[config.mk]
export PLATFORM = asap7
export DESIGN_NAME = fnd_scan_driver
export DESIGN_NICKNAME = d
export VERILOG_FILES = /design/src/rtl/fnd_pkg.sv /design/src/rtl/fnd_bcd_to_seg.sv /design/src/rtl/fnd_scan_driver.sv
export SDC_FILE = /design/constraint.sdc
export NUM_CORES = 1
export LEC_CHECK = 0
export ABC_AREA = 1
export BUFFER_PORTS_ARGS = -buffer_cell BUFx3_ASAP7_75t_R
export CORE_ASPECT_RATIO = 1.5
export CORE_MARGIN = 0.75
export CORE_UTILIZATION = 45
export CORNER = TC
export CTS_CLUSTER_DIAMETER = 25
export CTS_CLUSTER_SIZE = 24
export DETAILED_ROUTE_END_ITERATION = 7
export HOLD_SLACK_MARGIN = 8.0
export PLACE_DENSITY = 0.66
export SYNTH_ARGS = -nofsm -noshare
export SYNTH_HDL_FRONTEND = slang
export SYNTH_SLANG_ARGS = --single-unit
[constraint.sdc]
# times in ps, capacitances in fF
create_clock -name clk_i -period 330 [get_ports clk_i]
set_clock_uncertainty 5 [all_clocks]
set_input_delay 33 -clock clk_i [delete_from_list [all_inputs] [get_ports clk_i]]
set_output_delay 33 -clock clk_i [all_outputs]
set_load 2 [all_outputs]
[src/rtl/fnd_pkg.sv]
// Shared constants for the multiplexed 7-segment display driver.
// Segment vectors are active-low {a,b,c,d,e,f,g}; commons are active-low.
package fnd_pkg;

  localparam int unsigned N_DIG = 6;

  localparam logic [6:0] SEG_OFF  = 7'h7F;
  localparam logic [6:0] SEG_DASH = 7'b1111110;
  localparam logic [5:0] COM_OFF  = 6'b111111;
  localparam logic       DP_OFF   = 1'b1;

  // Entry n is the pattern for BCD digit n.
  localparam logic [9:0][6:0] SEG_TABLE = {
    7'h04, 7'h00, 7'h0F, 7'h20, 7'h24, 7'h4C, 7'h06, 7'h12, 7'h4F, 7'h01
  };

  // Bit k set when digit k and every digit to its left are zero; the rightmost never blanks.
  function automatic logic [N_DIG-1:0] lead_zero_mask(input logic [N_DIG-1:0][3:0] dig);
    logic [N_DIG-1:0] mask;
    logic             run;
    mask = '0;
    run  = 1'b1;
    for (int k = 0; k < N_DIG - 1; k++) begin
      run     = run && (dig[k] == 4'd0);
      mask[k] = run;
    end
    return mask;
  endfunction

endpackage

[src/rtl/fnd_bcd_to_seg.sv]
// Combinational BCD to active-low 7-segment decoder; codes 10-15 show a dash.
module fnd_bcd_to_seg
  import fnd_pkg::*;
(
  input  logic [3:0] bcd_i,
  output logic [6:0] seg_o
);

  always_comb begin
    seg_o = SEG_DASH;
    if (bcd_i <= 4'd9) seg_o = SEG_TABLE[bcd_i];
  end

endmodule

[src/rtl/fnd_scan_driver.sv]
// Six-digit common-anode scan driver with per-scan frame latching and anti-ghost blanking.
// Optional leading-zero suppression is enabled by defining FND_LEADING_ZERO_BLANK_EN.
module fnd_scan_driver
  import fnd_pkg::*;
#(
  parameter int unsigned CLK_HZ    = 50_000_000,
  parameter int unsigned SCAN_HZ   = 6_000,
  parameter int unsigned BLANK_CYC = 500,
  parameter logic [5:0]  DP_MASK   = 6'b010100
) (
  input  logic       clk_i,
  input  logic       reset_ni,
  input  logic       en_i,
  input  logic [3:0] d_i,
  input  logic [3:0] e_i,
  input  logic [3:0] f_i,
  input  logic [3:0] g_i,
  input  logic [3:0] h_i,
  input  logic [3:0] i_i,
  output logic [5:0] com_o,
  output logic [6:0] seg_o,
  output logic       dp_o
);

  localparam int unsigned Div  = CLK_HZ / SCAN_HZ;
  localparam int unsigned PscW = $clog2(Div);

  logic [PscW-1:0]            psc_q, psc_d;
  logic [2:0]                 idx_q, idx_d;
  logic [N_DIG-1:0][3:0]      frame_q, frame_d;
  logic [5:0]                 com_q, com_d;
  logic [6:0]                 seg_q, seg_d;
  logic                       dp_q, dp_d;
  logic [N_DIG-1:0][3:0]      din;
  logic                       tick, wrap, lit, dig_blank;
  logic [6:0]                 dec_seg;

  // Index 0 is the leftmost digit (d).
  assign din  = {i_i, h_i, g_i, f_i, e_i, d_i};
  assign tick = en_i && (psc_q == PscW'(Div - 1));
  assign wrap = tick && (idx_q == 3'(N_DIG - 1));
  assign lit  = psc_q >= PscW'(BLANK_CYC);

  fnd_bcd_to_seg u_dec (
    .bcd_i (frame_q[idx_q]),
    .seg_o (dec_seg)
  );

`ifdef FND_LEADING_ZERO_BLANK_EN
  logic [N_DIG-1:0] lz_q, lz_d;

  assign lz_d      = wrap ? lead_zero_mask(din) : lz_q;
  assign dig_blank = lz_q[idx_q];

  always_ff @(posedge clk_i or negedge reset_ni) begin
    if (!reset_ni) lz_q <= '0;
    else           lz_q <= lz_d;
  end
`else
  assign dig_blank = 1'b0;
`endif

  always_comb begin
    psc_d   = psc_q;
    idx_d   = idx_q;
    frame_d = frame_q;
    if (en_i) psc_d = tick ? '0 : psc_q + PscW'(1);
    if (tick) idx_d = wrap ? 3'd0 : idx_q + 3'd1;
    if (wrap) frame_d = din;
  end

  // Outputs reflect the state seen at this edge, so they lag the counters by one clock.
  always_comb begin
    com_d = COM_OFF;
    seg_d = SEG_OFF;
    dp_d  = DP_OFF;
    if (en_i) begin
      seg_d = dig_blank ? SEG_OFF : dec_seg;
      if (lit) begin
        com_d = COM_OFF ^ (6'b100000 >> idx_q);
        dp_d  = ~DP_MASK[3'd5 - idx_q];
      end
    end
  end

  always_ff @(posedge clk_i or negedge reset_ni) begin
    if (!reset_ni) begin
      psc_q   <= '0;
      idx_q   <= '0;
      frame_q <= '0;
      com_q   <= COM_OFF;
      seg_q   <= SEG_OFF;
      dp_q    <= DP_OFF;
    end else begin
      psc_q   <= psc_d;
      idx_q   <= idx_d;
      frame_q <= frame_d;
      com_q   <= com_d;
      seg_q   <= seg_d;
      dp_q    <= dp_d;
    end
  end

  assign com_o = com_q;
  assign seg_o = seg_q;
  assign dp_o  = dp_q;

endmodule

* Yosys cells after proc, flatten, opt, wreduce, memory -nomap -nowiden *
Memories as Yosys holds them, arrays and structs flattened.
Cells that the tools add are included.

cells by class
  multipliers = 0
  muxes and demuxes = 12
  order comparisons = 5
  divide/modulo/power cells = 0
  bitwise operators = 2
  $add $sub $neg = 3
  reduce and logical (&&, ||, !) cells = 2
  equal/unequal tests = 2
  shift operators = 1

operators by type and width
  cell                                                                          number
  7-bit two-way mux                                                             3
  14-bit by 1-bit adder with 14-bit output, second input constant               1
  14-bit equality test, second input constant                                   1
  14-bit by 9-bit >= comparator with 1-bit output, second input constant        1
  14-bit two-way mux                                                            1
  4-bit binary-select mux with 3-bit select                                     1
  6-bit two-way mux                                                             2
  3-bit by 4-bit less-than comparator with 1-bit output, second input constant  2
  6-bit inverter                                                                1
  6-bit by 3-bit >> shifter with 6-bit output, first input constant             1
  4-bit by 5-bit less-than comparator with 1-bit output, second input constant  1
  4-bit less-or-equal comparator, second input constant                         1
  4-bit two-way mux                                                             1
  3-bit by 1-bit adder with 3-bit output, second input constant                 1
  3-bit equality test, second input constant                                    1
  1-bit two-way mux                                                             3
  3-bit two-way mux                                                             1
  3-bit subtractor, first input constant                                        1
  1-bit logical AND                                                             2
  1-bit inverter                                                                1

word-level totals
  memory bits (read-only) = 120
  memories kept = 2
  input bits = 27
  latch bits = 0
  bits in registers = 55
  bits in writable memories = 0

memory list
  memory           words  bits a word  rd ports  clocked after Yosys merged registers in  wr ports  line                   RTL
  (no name shown)  16     7            1         0                                        0         fnd_bcd_to_seg.sv:11   if (bcd_i <= 4'd9) seg_o = SEG_TABLE[bcd_i];
  (no name shown)  8      1            1         0                                        0         fnd_scan_driver.sv:81  dp_d = ~DP_MASK[3'd5 - idx_q];

* Depth between registers and ports, before layout *
Gate-level depths: netlist of the first run.

  depth in word-level cells = 6
  mapped depth = 9

* By module *
A second synthesis of the first run with hierarchy kept.

unflattened totals
  cell total of the unflattened synthesis = 347
  area, all modules = 49.018 um^2

by module, submodules not included
  module           times used  area each (um^2)  sequential area each (um^2)  cells an instance
  fnd_scan_driver  1           46.452            20.849                       325
  fnd_bcd_to_seg   1           2.566             0.000                        22

* Worst setup path after synthesis of the first run *
No wires, ideal clock.

  path kind = reg-to-reg
  from = register idx_q[1]
  to = register seg_q[3], in the netlist seg_o[3]
  arrival time = 253.3 ps
  buffers on the path = 0
  stages on the path, launching flop included = 8
  required time = 299.2 ps
  path slack = 45.8 ps
  path through = DFFASRHQNx1 -> INVx4 -> NOR2x1 -> AO21x1 -> OAI21x1 -> AND2x2 -> NOR2x1 -> OAI21x1

between the ends
  longest elaborated chain between the ends = 6
  elaborated cells between the ends (all ways) = 7

RTL lines
  what                                         line                   RTL
  from (decl)                                  fnd_scan_driver.sv:29  logic [2:0] idx_q, idx_d;
  from (signal assigned)                       fnd_scan_driver.sv:96  idx_q <= idx_d;
  4-bit binary-select mux with 3-bit select *  fnd_scan_driver.sv:45  .bcd_i (frame_q[idx_q]),
  4-bit two-way mux (not written as such) *    fnd_scan_driver.sv:45
  memory read 16 x 7 bit                       --
  7-bit two-way mux (not written as such)      fnd_bcd_to_seg.sv:11
  7-bit two-way mux *                          fnd_bcd_to_seg.sv:11
  7-bit two-way mux *                          fnd_scan_driver.sv:77  if (en_i) begin
  named net seg_d[3]                           fnd_scan_driver.sv:32  logic [6:0] seg_q, seg_d;
  to (signal assigned)                         fnd_scan_driver.sv:99  seg_q <= seg_d;
  to (decl)                                    fnd_scan_driver.sv:32

The timed path passes the listed nets; every way through them passes the cells marked *. The select of a mux whose other input is x is not followed.
A chain may end at the register's enable or synchronous reset.

* Worst setup path in the final report of the first run *
Same ends and word-level chain as after synthesis.

==> results of run 1 <==
## worst paths after layout
path                            startpoint  cells past startpoint  slack [ps]          end
worst max register to register    idx_q[1]                      7          39     seg_o[3]
max in group asynchronous         reset_ni                      2         228     com_o[0]
worst max-delay path              idx_q[1]                      7          39     seg_o[3]
min in group clk_i                    en_i                      4          13     psc_q[1]
worst min-delay path              reset_ni                      2          11  frame_q[16]
worst min register to register    psc_q[5]                      1          59     psc_q[5]
## worst register-to-register path: stages (launching register included)
cell and delay (ps):
DFFASRHQNx1 80, INVx4 28, NOR2x1 33, AO21x1 34, OAI21x1 28, AND2x2 36
NOR2x1 17, OAI21x1 14
## through the flow
stage	instances	worst slack (ps)
floorplan	401	45.8
global placement	528	42.8
detailed placement	528	39.9
CTS	587	39.8
global route	587	26.7
finish	587	39.3
## sequential cells by signal, indices dropped and copies added (netlist names)
name and cells:
com_o 6, dp_o 1, frame_q 24, idx_q 3, psc_q 14, seg_o 7
## power groups by stage
stage	logic, uW	clock network [uW]	registers [uW]
5_1_grt	83.6	133	175
6_report	78.9	125	174
3_3_place_gp	68.2	0	179
3_5_place_dp	68.7	0	179
4_1_cts	79.0	128	174
2_1_floorplan	51.5	0	177
## routing by layer
layer,vias to the layer above,routed length [um]
M3,103,438
M7,-,0
M6,0,0
M1,1311,-
M4,25,36
M5,0,24
M2,1715,257
## area by class of cell
| class | instances | area (um2) |
|---|---|---|
| Clock buffer | 8 | 1.12 |
| Fill cell | 602 | 43.8 |
| Inverter | 85 | 3.88 |
| Multi-Input combinational cell | 194 | 21.3 |
| Sequential cell | 55 | 20.8 |
| Tap cell | 92 | 2.68 |
| Tie cell | 55 | 2.41 |
| Timing Repair Buffer | 98 | 7.95 |
## layout by cell type, fill, tap and decap left out, drive strengths merged
| master | count |
|---|---|
| OR3 | 3 |
| OAI22 | 3 |
| NAND3 | 8 |
| NOR2 | 32 |
| AOI211 | 2 |
| AND3 | 10 |
| TIEHI | 55 |
| DFFASRHQN | 55 |
| XNOR2 | 1 |
| AOI21 | 14 |
| BUF | 106 |
| AND2 | 8 |
| OAI21 | 65 |
| OR4 | 1 |
| AO21 | 4 |
| AND4 | 2 |
| NAND2 | 30 |
| OR5 | 1 |
| OA21 | 1 |
| AOI22 | 2 |
| OA211 | 1 |
| XOR2 | 6 |
| INV | 85 |
## kinds of logic (layout without fill, tap and decap cells)
kind of cell    count (synthesis)  in the layout  synth area share
other cells                     1             55          0.000922
simple gates                   95             95             0.196
flops                          55             55             0.439
buf+inv                        97            191             0.111
compound gates                 92             92             0.229
xor+xnor                        7              7            0.0237
==> qor.txt, run 1 <==
status = finished, final reports clean
Buf/Inv on CP = 1
Tmin final = 291 ps
# resized after CTS = 0
CTS Buf Count = 5
Slowest cell on crit path = DFFASRHQNx1
final setup violating endpoints = 0
pwr/cell area = 6290 nW/um2
core box area = 104 um2
Finished Core Util = 0.579
Max Clock Freq = 3.44 GHz
Switching Power = 117 uW
CP Max Fanout = 8
top cell family by delay on the critical path = simple AND/OR/NAND/NOR gates
synth warn = 1
H-tree Lvls = 2
first-pass GRT wire length = 1350 um
routed wire length = 756 um
P&R area growth vs syn = 26.8%
share of layout cells above drive strength 1 = 0.271
starting DRC count in detailed routing = 36
Synth Cell Area = 47.5 um2
critical path endpoint category = flip-flop
Avg WL per Cell = 1.29 um
Yosys reg bits = 55
CTS tree = built
Residual DRC = 0
Pleak = 0.0459 uW
peak supply drop = 0.00252 V
Die Wd = 9.88 um
cell taking the most area after synthesis = DFFASRHQNx1
GR Util M4 = 0.0175
Netlist cell types = 32
DRT antenna net count = 0
Pins Over Slew Limit = 0
number of global-route vias before repair = 3184
Arr. time, crit path = 327 ps
die area = 139 um2
postcts setup bufs = 0
Seq/Total Area, Yosys = 0.439
ant diodes = 0
busiest layer in global routing = M3
Startpoint Class = flip-flop
all-layer global routing usage = 0.0744
asr flop ratio synth = 1.00
Syn Area/Cell = 0.137 um2
sw frac = 0.309
Die H = 14.1 um
post-synthesis cell count = 347
Max-Slew Margin vs Limit = 0.435
Flop pwr share = 0.461
setup_tns = 0 ps
unrepaired setup endpoints after global routing = no
Max-Cap Viols = 0
Site Rows = 46
largest net degree at the start of global routing = 56
Net count, final = 521
total power = 379 uW
I/O pin total = 41
Power Internal = 261 uW
Clk pin slew, worst setup/hold paths = 29 ps
Via-to-Cell Ratio = 5.37
crit path kind = flip-flop to flip-flop
final hold viol count = 0
critical path's largest stage delay = 80 ps
number of clock sinks = 55
GPL Wtd Cong = 0.568
Hold WS = 10.7 ps
hold buffer count at cts = 51
period utilization = 0.881
clock root buffer = BUFx4
Clk pwr share = 0.331
Combinational Power Share = 0.209
TritonRoute pass-1 iters = 4
Post-DP Area = 55.3 um2
Starting Density = 0.457
CTS Buffer Depth = 2
design area = 60.2 um2
required time of the critical path = 366 ps
M2 usage = 0.144
ys flop type = DFFASRHQNx1
crit path cell chain = INVx4 > NOR2x1 > AO21x1 > OAI21x1 > AND2x2 > NOR2x1 > OAI21x1
IO buf count = 40
Slew @ Worst Pin = 181 ps
Via Count = 3154
Area contributors post-synth = DFFASRHQNx1 (44%), OAI21x1 (16%), INVx1 (7.3%)
worst skew pair latency = 60 ps
count leader, synth = INVx1
detailed placement HPWL = 577 um
remaining global-route overflow = 0
Hold Path Class = input pin to asynchronous set/reset pin
GRT M3 Usage = 0.174
Synth top area share = 0.439
Post-synth top cells = INVx1 (79), OAI21x1 (65), DFFASRHQNx1 (55)
Note: power is estimated with default switching activity, not from simulation.
==> run 2, diff against run 1 <==
Settings changed: CORE_UTILIZATION 45 to 59, PLACE_DENSITY 0.66 to 0.82, SKIP_LAST_GASP set to 1.
==> run 2 against run 1 <==
Net effect: register-to-register slack worse by 6 ps; first-iteration DRC count up 110%; combinational power up 1%; clock power down 12%; non-clock buffer count up 5; routed wire length up 7.7%; worst setup slack worse by 6.0 ps; global-route usage up 2.6 points; sequential cell count unchanged; largest power group unchanged.
==> qor.txt, run 2 (same netlist as run 1, synthesis figures left out) <==
Max-Cap Viols = 0
Avg WL per Cell = 1.40 um
peak supply drop = 0.00304 V
Pleak = 0.0466 uW
setup_tns = 0 ps
Via Count = 3216
area of the multi-input gates = 21.3 um2
final hold viol count = 0
Site Rows = 40
Slew @ Worst Pin = 181 ps
CP Max Fanout = 11
Fillers = 411
all-layer global routing usage = 0.101
Die Wd = 8.82 um
unrepaired setup endpoints after global routing = no
ant diodes = 0
Tmin final = 297 ps
Crit Reg-Reg Startpoint = psc_q[6]
Post-DP Area = 55.4 um2
status = finished, final reports clean
period utilization = 0.899
first-pass GRT wire length = 1410 um
I/O pin total = 41
number of clock sinks = 55
DRT antenna net count = 0
P&R area growth vs syn = 26.6%
Via-to-Cell Ratio = 5.54
Max Clock Freq = 3.37 GHz
CP startpoint = psc_q[6]
flip-flop and latch area = 20.8 um2
final setup violating endpoints = 0
number of global-route vias before repair = 3265
CTS Buf Count = 5
fin worst setup slack = 33.3 ps
# resized after CTS = 0
most flop-heavy register = frame_q
required time of the critical path = 367 ps
Worst R2R Setup Slack = 33 ps
Max-Slew Margin vs Limit = 0.434
commonest non-fill, non-tap cell in the layout = INVx1
starting DRC count in detailed routing = 74
clock root buffer = BUFx4
Net count, final = 526
Starting Density = 0.603
worst slack at placement = 33.0 ps
most frequent cells in the layout = INVx1 (79), OAI21x1 (65), DFFASRHQNx1 (55), TIEHIx1 (55), BUFx2 (51)
Arr. time, crit path = 334 ps
share of layout cells above drive strength 1 = 0.278
detailed placement HPWL = 614 um
Startpoint Class = flip-flop
critical path endpoint category = flip-flop
IO buf count = 40
crit path kind = flip-flop to flip-flop
core box area = 78.7 um2
pwr/cell area = 6070 nW/um2
worst skew pair latency = 59 ps
Die H = 12.5 um
TritonRoute pass-1 iters = 2
CTS Buffer Depth = 2
H-tree Lvls = 2
Hold Crit Start = en_i
max reg flops = 24
Hold Path Class = input pin to flip-flop
largest net degree at the start of global routing = 56
Pins Over Slew Limit = 0
design area = 60.1 um2
Residual DRC = 0
remaining global-route overflow = 0
routed wire length = 814 um
Clk pin slew, worst setup/hold paths = 30 ps
die area = 110 um2
GPL Wtd Cong = 0.548
CTS tree = built
run 2: changes by cell type in the layout (fill, tap and decap cells not counted):
cell / delta
BUFx8: +2
BUFx3: +5
INVx4: +1
BUFx10: -3
run 2: metrics by stage:
step | hold WS, ps | cells | util | power (uW)
2_1_floorplan | 1.33 | 401 | - | 229
3_3_place_gp | 48.2 | 521 | 0.704 | 247
3_5_place_dp | 48.4 | 521 | 0.704 | 248
4_1_cts | 11.6 | 580 | 0.763 | 365
5_1_grt | 11.0 | 580 | 0.763 | 376
6_report | 12.2 | 580 | 0.763 | 365
run 2: area by class of cell:
| class | instances | share of cell area |
|---|---|---|
| timing repair buffer | 103 | 0.139 |
| tie | 55 | 0.0400 |
| multi-input combinational | 194 | 0.354 |
| sequential | 55 | 0.347 |
| clock inverter | 1 | 0.00146 |
| tap | 80 | 0.0388 |
| inverter | 85 | 0.0645 |
| clock buffer | 7 | 0.0143 |
run 2: worst max-delay path: stages (launching register included):
cell and delay (ps):
DFFASRHQNx1 78, INVx1 27, OR4x1 43, NOR2x1 18, NAND2x2 13, INVx2 14
NAND2x2 25, BUFx3 37, OAI21x1 14
run 2: repair_timing:
item                                   4_1_cts  5_1_grt
endpoints found under the hold margin       67        0
hold buffers                                51        0
setup buffers                                0        0
run 2: final timing paths:
kind                          endpoint  cells after the start
min reg2reg                   psc_q[5]                      1
min                           psc_q[1]                      4
min in group asynchronous  frame_q[16]                      2
max                        frame_q[15]                      8
max in group asynchronous     com_o[4]                      2
max reg2reg                frame_q[15]                      8
run 2: where the power goes:
group          internal, uW  leakage (uW)  switching [uW]
clock network          49.4       0.00118            60.8
logic                  37.3        0.0362            42.4
registers               158       0.00918            16.0
total                   245        0.0466             119
run 2: per-layer routing:
metal | vias up | global-route usage | wire [um]
M1 | 1321 | - | -
M2 | 1762 | 0.175 | 243
M3 | 109 | 0.259 | 507
M4 | 24 | 0.0237 | 46
M5 | 0 | 0.0231 | 16
M6 | 0 | 0 | 0
M7 | - | 0 | 0
